**config.mk**
```make
export PLATFORM = ihp-sg13g2
export DESIGN_NAME = simple_mem_arbiter_flat
export DESIGN_NICKNAME = d
export VERILOG_FILES = /design/src/rtl/simple_cpu_pkg.sv /design/src/rtl/simple_mem_arbiter_if.sv /design/src/rtl/rr_grant2.sv /design/src/rtl/simple_mem_arbiter.sv /design/src/flat_wrapper.sv
export SDC_FILE = /design/constraint.sdc
export NUM_CORES = 1
export LEC_CHECK = 0
export BUFFER_PORTS_ARGS = -buffer_cell sg13g2_buf_2
export CORE_ASPECT_RATIO = 0.7
export CORE_UTILIZATION = 52
export DETAILED_ROUTE_END_ITERATION = 10
export GPL_ROUTABILITY_DRIVEN = 1
export PLACE_DENSITY = 0.89
export SLEW_MARGIN = 15
export SYNTH_ARGS = -nofsm -noshare
export SYNTH_HDL_FRONTEND = slang
export SYNTH_SLANG_ARGS = --single-unit
```
**constraint.sdc**
```tcl
create_clock -name clk -period 5.7 [get_ports clk]
set_clock_uncertainty 0.05 [all_clocks]
set_input_delay 1.14 -clock clk [delete_from_list [all_inputs] [get_ports clk]]
set_output_delay 1.14 -clock clk [all_outputs]
set_load 0.02 [all_outputs]
```
**src/rtl/simple_cpu_pkg.sv**
```systemverilog
`default_nettype none
// ============================================================================
//  Module      : simple_cpu_pkg
//  Description : Shared encodings for the simple CPU memory path: arbiter
//                FSM state codes, transaction owner codes and default bus
//                widths.
//  Revision    : 1.0 - initial release
// ============================================================================
package simple_cpu_pkg;

    localparam int unsigned DEF_ADDR_W = 32;
    localparam int unsigned DEF_DATA_W = 32;

    // Arbiter FSM state encoding
    localparam int unsigned STATE_W = 2;
    localparam logic [STATE_W-1:0] IDLE = 2'd0;
    localparam logic [STATE_W-1:0] REQ  = 2'd1;
    localparam logic [STATE_W-1:0] RESP = 2'd2;

    // Owner of the in-flight transaction
    localparam logic OWN_INST = 1'b0;
    localparam logic OWN_DATA = 1'b1;

endpackage
`default_nettype wire

```
**src/rtl/simple_mem_arbiter_if.sv**
```systemverilog
`default_nettype none
// ============================================================================
//  Module      : simple_mem_arbiter_if
//  Description : Bundle of every handshake/bus signal around the memory
//                arbiter: fetch request, load/store request, shared response
//                data and the downstream memory port.
//  Modports    : master - arbiter side (answers requesters, drives memory)
//                slave  - environment side (CPU requesters and memory)
//  Revision    : 1.0 - initial release
// ============================================================================
interface simple_mem_arbiter_if #(
    parameter int ADDR_W = 32,
    parameter int DATA_W = 32
);
    // Fetch requester
    logic                  inst_req_valid;
    logic                  inst_req_ready;
    logic [ADDR_W-1:0]     inst_addr;
    logic                  inst_rsp_valid;
    // Load/store requester
    logic                  data_req_valid;
    logic                  data_req_ready;
    logic [ADDR_W-1:0]     data_addr;
    logic                  data_wen;
    logic [DATA_W/8-1:0]   data_wstrb;
    logic [DATA_W-1:0]     data_wdata;
    logic                  data_rsp_valid;
    // Shared response data
    logic [DATA_W-1:0]     rsp_rdata;
    // Downstream memory port
    logic                  mem_req_valid;
    logic                  mem_req_ready;
    logic [ADDR_W-1:0]     mem_addr;
    logic                  mem_wen;
    logic [DATA_W/8-1:0]   mem_wstrb;
    logic [DATA_W-1:0]     mem_wdata;
    logic                  mem_rdata_valid;
    logic [DATA_W-1:0]     mem_rdata;
    logic                  mem_rdata_ready;

    modport master (
        input  inst_req_valid, inst_addr,
        input  data_req_valid, data_addr, data_wen, data_wstrb, data_wdata,
        input  mem_req_ready, mem_rdata_valid, mem_rdata,
        output inst_req_ready, inst_rsp_valid,
        output data_req_ready, data_rsp_valid, rsp_rdata,
        output mem_req_valid, mem_addr, mem_wen, mem_wstrb, mem_wdata,
        output mem_rdata_ready
    );

    modport slave (
        output inst_req_valid, inst_addr,
        output data_req_valid, data_addr, data_wen, data_wstrb, data_wdata,
        output mem_req_ready, mem_rdata_valid, mem_rdata,
        input  inst_req_ready, inst_rsp_valid,
        input  data_req_ready, data_rsp_valid, rsp_rdata,
        input  mem_req_valid, mem_addr, mem_wen, mem_wstrb, mem_wdata,
        input  mem_rdata_ready
    );

endinterface
`default_nettype wire

```
**src/rtl/rr_grant2.sv**
```systemverilog
`default_nettype none
// ============================================================================
//  Module      : rr_grant2
//  Description : Two-way round-robin chooser between the fetch and the
//                load/store requester.
//  Ports       : inst_valid  - fetch requester valid
//                data_valid  - load/store requester valid
//                last_data   - 1 when the previous grant went to load/store
//                grant_data  - 1 selects load/store, 0 selects fetch
//  Revision    : 1.0 - initial release
// ============================================================================
module rr_grant2 (
    input  logic inst_valid,
    input  logic data_valid,
    input  logic last_data,
    output logic grant_data
);

    // Data wins when it is alone, or on a tie when fetch was served last.
    always_comb begin
        grant_data = data_valid && (!inst_valid || !last_data);
    end

endmodule
`default_nettype wire

```
**src/rtl/simple_mem_arbiter.sv**
```systemverilog
`default_nettype none
// ============================================================================
//  Module      : simple_mem_arbiter
//  Description : Shares one memory port between the instruction-fetch and
//                load/store requesters. One transaction at a time, round-robin
//                on ties. Stores complete without a response pulse; loads and
//                fetches return registered data on rsp_rdata with a one-cycle
//                pulse on the owner's *_rsp_valid.
//  Ports       : clk - rising-edge clock
//                rst - asynchronous active-high reset
//                bus - simple_mem_arbiter_if.master (all request/response
//                      and downstream memory signals)
//  Revision    : 1.0 - initial release
// ============================================================================
module simple_mem_arbiter
    import simple_cpu_pkg::*;
#(
    parameter int ADDR_W = DEF_ADDR_W,
    parameter int DATA_W = DEF_DATA_W
) (
    input  logic                 clk,
    input  logic                 rst,
    simple_mem_arbiter_if.master bus
);

    localparam int STRB_W = DATA_W / 8;

    logic [STATE_W-1:0] state_q, state_d;
    logic               owner_q, owner_d;
    logic               last_data_q, last_data_d;
    logic [ADDR_W-1:0]  addr_q, addr_d;
    logic               wen_q, wen_d;
    logic [STRB_W-1:0]  wstrb_q, wstrb_d;
    logic [DATA_W-1:0]  wdata_q, wdata_d;
    logic [DATA_W-1:0]  rsp_rdata_q, rsp_rdata_d;
    logic               inst_rsp_valid_q, inst_rsp_valid_d;
    logic               data_rsp_valid_q, data_rsp_valid_d;

    logic grant_data;
    logic any_valid;
    logic accept;

    rr_grant2 u_rr_grant2 (
        .inst_valid (bus.inst_req_valid),
        .data_valid (bus.data_req_valid),
        .last_data  (last_data_q),
        .grant_data (grant_data)
    );

    always_comb begin
        any_valid = bus.inst_req_valid || bus.data_req_valid;
        accept    = (state_q == IDLE) && any_valid;
    end

    // ---------------- state register (plus datapath flops) -----------------
    always_ff @(posedge clk or posedge rst) begin
        if (rst) begin
            state_q          <= IDLE;
            owner_q          <= OWN_INST;
            last_data_q      <= 1'b1;
            addr_q           <= '0;
            wen_q            <= 1'b0;
            wstrb_q          <= '0;
            wdata_q          <= '0;
            rsp_rdata_q      <= '0;
            inst_rsp_valid_q <= 1'b0;
            data_rsp_valid_q <= 1'b0;
        end else begin
            state_q          <= state_d;
            owner_q          <= owner_d;
            last_data_q      <= last_data_d;
            addr_q           <= addr_d;
            wen_q            <= wen_d;
            wstrb_q          <= wstrb_d;
            wdata_q          <= wdata_d;
            rsp_rdata_q      <= rsp_rdata_d;
            inst_rsp_valid_q <= inst_rsp_valid_d;
            data_rsp_valid_q <= data_rsp_valid_d;
        end
    end

    // ---------------- next-state logic --------------------------------------
    always_comb begin
        state_d = state_q;
        case (state_q)
            IDLE:    if (any_valid)           state_d = REQ;
            // Stores finish at the request handshake; reads wait for data.
            REQ:     if (bus.mem_req_ready)   state_d = wen_q ? IDLE : RESP;
            RESP:    if (bus.mem_rdata_valid) state_d = IDLE;
            default:                          state_d = IDLE;
        endcase
    end

    // ---------------- datapath next values ----------------------------------
    always_comb begin
        owner_d          = owner_q;
        last_data_d      = last_data_q;
        addr_d           = addr_q;
        wen_d            = wen_q;
        wstrb_d          = wstrb_q;
        wdata_d          = wdata_q;
        rsp_rdata_d      = rsp_rdata_q;
        inst_rsp_valid_d = 1'b0;
        data_rsp_valid_d = 1'b0;

        if (accept) begin
            owner_d     = grant_data ? OWN_DATA : OWN_INST;
            last_data_d = grant_data;
            if (grant_data) begin
                addr_d  = bus.data_addr;
                wen_d   = bus.data_wen;
                wstrb_d = bus.data_wstrb;
                wdata_d = bus.data_wdata;
            end else begin
                // Fetches are always reads with no byte lanes enabled.
                addr_d  = bus.inst_addr;
                wen_d   = 1'b0;
                wstrb_d = '0;
                wdata_d = '0;
            end
        end

        if ((state_q == RESP) && bus.mem_rdata_valid) begin
            rsp_rdata_d      = bus.mem_rdata;
            inst_rsp_valid_d = (owner_q == OWN_INST);
            data_rsp_valid_d = (owner_q == OWN_DATA);
        end
    end

    // ---------------- outputs -----------------------------------------------
    always_comb begin
        // Gated by rst so no requester sees a grant while reset is held.
        bus.inst_req_ready  = !rst && accept && !grant_data;
        bus.data_req_ready  = !rst && accept &&  grant_data;
        bus.mem_req_valid   = (state_q == REQ);
        bus.mem_rdata_ready = (state_q == RESP);
        bus.mem_addr        = addr_q;
        bus.mem_wen         = wen_q;
        bus.mem_wstrb       = wstrb_q;
        bus.mem_wdata       = wdata_q;
        bus.rsp_rdata       = rsp_rdata_q;
        bus.inst_rsp_valid  = inst_rsp_valid_q;
        bus.data_rsp_valid  = data_rsp_valid_q;
    end

endmodule
`default_nettype wire

```
**src/flat_wrapper.sv**
```systemverilog
// flat-port wrapper written by rule: the top's interface ports become plain ports
module simple_mem_arbiter_flat import simple_cpu_pkg::*;
#(
    parameter int ADDR_W = DEF_ADDR_W,
    parameter int DATA_W = DEF_DATA_W
)
  (clk, rst, bus_inst_req_valid, bus_inst_addr, bus_data_req_valid, bus_data_addr, bus_data_wen, bus_data_wstrb, bus_data_wdata, bus_mem_req_ready, bus_mem_rdata_valid, bus_mem_rdata, bus_inst_req_ready, bus_inst_rsp_valid, bus_data_req_ready, bus_data_rsp_valid, bus_rsp_rdata, bus_mem_req_valid, bus_mem_addr, bus_mem_wen, bus_mem_wstrb, bus_mem_wdata, bus_mem_rdata_ready);
  simple_mem_arbiter_if #(.ADDR_W(ADDR_W), .DATA_W(DATA_W)) bus_i ();
  input  logic clk;
  input  logic rst;
  input wire logic [$bits(bus_i.inst_req_valid)-1:0] bus_inst_req_valid;
  input wire logic [$bits(bus_i.inst_addr)-1:0] bus_inst_addr;
  input wire logic [$bits(bus_i.data_req_valid)-1:0] bus_data_req_valid;
  input wire logic [$bits(bus_i.data_addr)-1:0] bus_data_addr;
  input wire logic [$bits(bus_i.data_wen)-1:0] bus_data_wen;
  input wire logic [$bits(bus_i.data_wstrb)-1:0] bus_data_wstrb;
  input wire logic [$bits(bus_i.data_wdata)-1:0] bus_data_wdata;
  input wire logic [$bits(bus_i.mem_req_ready)-1:0] bus_mem_req_ready;
  input wire logic [$bits(bus_i.mem_rdata_valid)-1:0] bus_mem_rdata_valid;
  input wire logic [$bits(bus_i.mem_rdata)-1:0] bus_mem_rdata;
  output wire logic [$bits(bus_i.inst_req_ready)-1:0] bus_inst_req_ready;
  output wire logic [$bits(bus_i.inst_rsp_valid)-1:0] bus_inst_rsp_valid;
  output wire logic [$bits(bus_i.data_req_ready)-1:0] bus_data_req_ready;
  output wire logic [$bits(bus_i.data_rsp_valid)-1:0] bus_data_rsp_valid;
  output wire logic [$bits(bus_i.rsp_rdata)-1:0] bus_rsp_rdata;
  output wire logic [$bits(bus_i.mem_req_valid)-1:0] bus_mem_req_valid;
  output wire logic [$bits(bus_i.mem_addr)-1:0] bus_mem_addr;
  output wire logic [$bits(bus_i.mem_wen)-1:0] bus_mem_wen;
  output wire logic [$bits(bus_i.mem_wstrb)-1:0] bus_mem_wstrb;
  output wire logic [$bits(bus_i.mem_wdata)-1:0] bus_mem_wdata;
  output wire logic [$bits(bus_i.mem_rdata_ready)-1:0] bus_mem_rdata_ready;
  assign bus_i.inst_req_valid = bus_inst_req_valid;
  assign bus_i.inst_addr = bus_inst_addr;
  assign bus_i.data_req_valid = bus_data_req_valid;
  assign bus_i.data_addr = bus_data_addr;
  assign bus_i.data_wen = bus_data_wen;
  assign bus_i.data_wstrb = bus_data_wstrb;
  assign bus_i.data_wdata = bus_data_wdata;
  assign bus_i.mem_req_ready = bus_mem_req_ready;
  assign bus_i.mem_rdata_valid = bus_mem_rdata_valid;
  assign bus_i.mem_rdata = bus_mem_rdata;
  assign bus_inst_req_ready = bus_i.inst_req_ready;
  assign bus_inst_rsp_valid = bus_i.inst_rsp_valid;
  assign bus_data_req_ready = bus_i.data_req_ready;
  assign bus_data_rsp_valid = bus_i.data_rsp_valid;
  assign bus_rsp_rdata = bus_i.rsp_rdata;
  assign bus_mem_req_valid = bus_i.mem_req_valid;
  assign bus_mem_addr = bus_i.mem_addr;
  assign bus_mem_wen = bus_i.mem_wen;
  assign bus_mem_wstrb = bus_i.mem_wstrb;
  assign bus_mem_wdata = bus_i.mem_wdata;
  assign bus_mem_rdata_ready = bus_i.mem_rdata_ready;
  simple_mem_arbiter #(.ADDR_W(ADDR_W), .DATA_W(DATA_W)) u_core (.clk(clk), .rst(rst), .bus(bus_i));
endmodule
```
==> flow_summary.json <==
{
  "netlist_area_um2": 8670,
  "endpoint_kind": "output port",
  "cp_cell_sequence": "buf_2, nand2b_1, nand3_1, nor2_1, buf_2",
  "overflow": 0,
  "holdWs_ns": 0.240,
  "track_usage_pct": 11.1,
  "vias": 4531,
  "grt_pass1_vias": 4762,
  "period_share_pct": 55.5,
  "crit_path_max_fanout": 8,
  "min_path_type": "reg -> reg",
  "detail-route-antenna-nets": 0,
  "start_kind": "input port",
  "place_area_um2": 11000,
  "cp_common_cell": "buf_2",
  "violations": "fanout limit",
  "dieWidth_um": 189,
  "dieArea_um2": 27100,
  "maxCapViolCount": 0,
  "setup_viol": 0,
  "cpPeakStageDelay_ns": 0.39,
  "final_cell_area_um2": 11700,
  "cts_tree": "done",
  "first_pass_iters": 4,
  "cts_buffer_depth": 2,
  "synth_nets": 587,
  "place_ws_ns": 2.53,
  "status": "finished, violations left",
  "routedWlPerCell_um": 30.3,
  "fillers": 682,
  "drc_errors": 0,
  "dpl.hpwl_um": 18800,
  "clock_sinks": 107,
  "worst_path_max_delay_cell": "nand3_1",
  "io_pins": 246,
  "fin_ws_ns": 2.54,
  "initial_core_util_pct": 53.2,
  "postCtsSetupBuffers": 0,
  "grt_max_degree": 17,
  "mostFrequentLayoutCells": "buf_2 (245), o21ai_1 (109), dfrbpq_1 (107)",
  "power_density_nw_per_um2": 284,
  "numPortBuffers": 245,
  "drt_iter0_drc": 332,
  "drv_fanout": 1,
  "clk_pin_slew_ns": 0.03,
  "antenna_found_initial": 0,
  "antenna_cells": 0,
  "core_um2": 16300,
  "avgSynthCellArea_um2": 19.4,
  "drt-total-wl_um": 22500,
  "clk_latency_ns": 0.29,
  "grt_pass1_wl_um": 34100,
  "final_hold_viol_count": 0,
  "period_minus_slack_ns": 3.16,
  "synthToLayoutAreaGrowth_pct": 35.4,
  "rsz0062_at_grt": "false",
  "layout_commonest_cell": "buf_2",
  "leakage_uw": 0.389,
  "synth-seq-cells": 107,
  "crit_type": "in -> out",
  "h-tree-depth": 4,
  "tap_cells": 0,
  "ys_seq_area_share_pct": 60.4,
  "fmax_mhz": 316,
  "cp.required_ns": 4.51,
  "syn_inst": 448,
  "synth.distinct_cells": 23,
  "cp_data_arrival_time_ns": 1.97,
  "setup_tns_ns": 0,
  "layout-drive-gt1-share_pct": 36.3,
  "worst_pin_slew_ns": 0.413,
  "fin_nets": 880,
  "synth_warnings": 1,
  "numCtsBuffers": 17,
  "slew_headroom_pct": 83.5,
  "core.rowCount": 28,
  "die_h_um": 143,
  "cts_hold_buf": 0,
  "cts_resized": 0,
  "ir_drop_mv": 4.25,
  "gp_congestion": 0.617,
  "root_buffer": "buf_8",
  "final_max_slew_viol_count": 0,
  "via_per_inst": 6.09
}
[worst paths after layout]
check	slack (ns)	endpoint	from	depth (start not counted)
worst min register to register	0.24	u_core.bus.inst_rsp_valid	u_core.owner_q	1
min in group asynchronous	1.18	u_core.bus.mem_wdata[1]	rst	2
max in group asynchronous	3.50	u_core.bus.mem_addr[7]	rst	6
worst max register to register	3.89	u_core.bus.mem_addr[6]	u_core.state_q[1]	9
worst min-delay path	0.24	u_core.bus.inst_rsp_valid	u_core.owner_q	1
worst max-delay path	2.54	bus_data_req_ready	bus_inst_req_valid	5
[report_power, final]
part / internal, µW / switching (µW)
clock: 422 / 205
combinational: 412 / 632
sequential: 1520 / 140
[Yosys cell counts]
master    count  area, µm²
nand3b_1      1       12.7
nand2_1       2       14.5
dfrbpq_1    107       5240
nor2b_2       1       12.7
nand2b_1      3       27.2
nor2_1        3       21.8
buf_4         6       87.1
nand2_2       2       21.8
buf_1        13       94.3
buf_8         3       70.8
and2_1        1       9.07
mux2_1       29        526
nand3_1      33        299
or2_2         1       10.9
o21ai_1     109        989
and3_1        1       12.7
nand4_1      64        697
nor2_2        1       10.9
inv_1        39        212
nor2b_1       1       9.07
buf_2        24        218
and4_1        1       14.5
mux2_2        3       59.9
[per-stage QoR]
step                utilization (%)  cells  power [µW]
floorplan                         -    448        2260
global placement               67.3    722        2650
detailed placement             67.3    722        2710
CTS                            72.0    744        3340
global route                   72.0    744        3480
finish                         72.0    744        3330
[area by class of cell]
class | count | area [µm²] | share of cell area [%]
Clock buffer | 17 | 749 | 6.38
Clock inverter | 5 | 27.2 | 0.232
Inverter | 39 | 212 | 1.81
Multi-Input combinational cell | 256 | 2750 | 23.4
Sequential cell | 107 | 5240 | 44.6
Timing Repair Buffer | 320 | 2770 | 23.6
[worst max-delay path, delay by kind of cell]
family                 cells  cell delay [ns]
buffers and inverters      2             0.20
and+or+nand+nor            3             0.64
[state kept, by name, summed over array words and instances (netlist names)]
name / flops
u_core.owner_q: 1
u_core.bus.mem_addr: 32
u_core.state_q: 2
u_core.bus.mem_wdata: 32
u_core.bus.inst_rsp_valid: 1
u_core.bus.mem_wstrb: 4
u_core.bus.mem_wen: 1
u_core.last_data_q: 1
u_core.bus.rsp_rdata: 32
u_core.bus.data_rsp_valid: 1
[cells by family (layout without fill, tap and decap cells)]
| kind of cell | count (synthesis) | after routing | synth area share, % |
|---|---|---|---|
| multiplexers | 32 | 32 | 6.76 |
| flip-flops | 107 | 107 | 60.4 |
| AND/OR/NAND/NOR | 115 | 115 | 13.5 |
| buffers and inverters | 85 | 381 | 7.87 |
| AO/OA/AOI/OAI | 109 | 109 | 11.4 |
[per-layer routing]
layer	up-vias	wire length, µm	track usage, %
Metal3	151	10200	17.1
Metal4	0	616	0
Metal1	2279	-	-
Metal5	-	0	0
Metal2	2101	11700	28.6
Note: power is estimated with default switching activity, not from simulation.
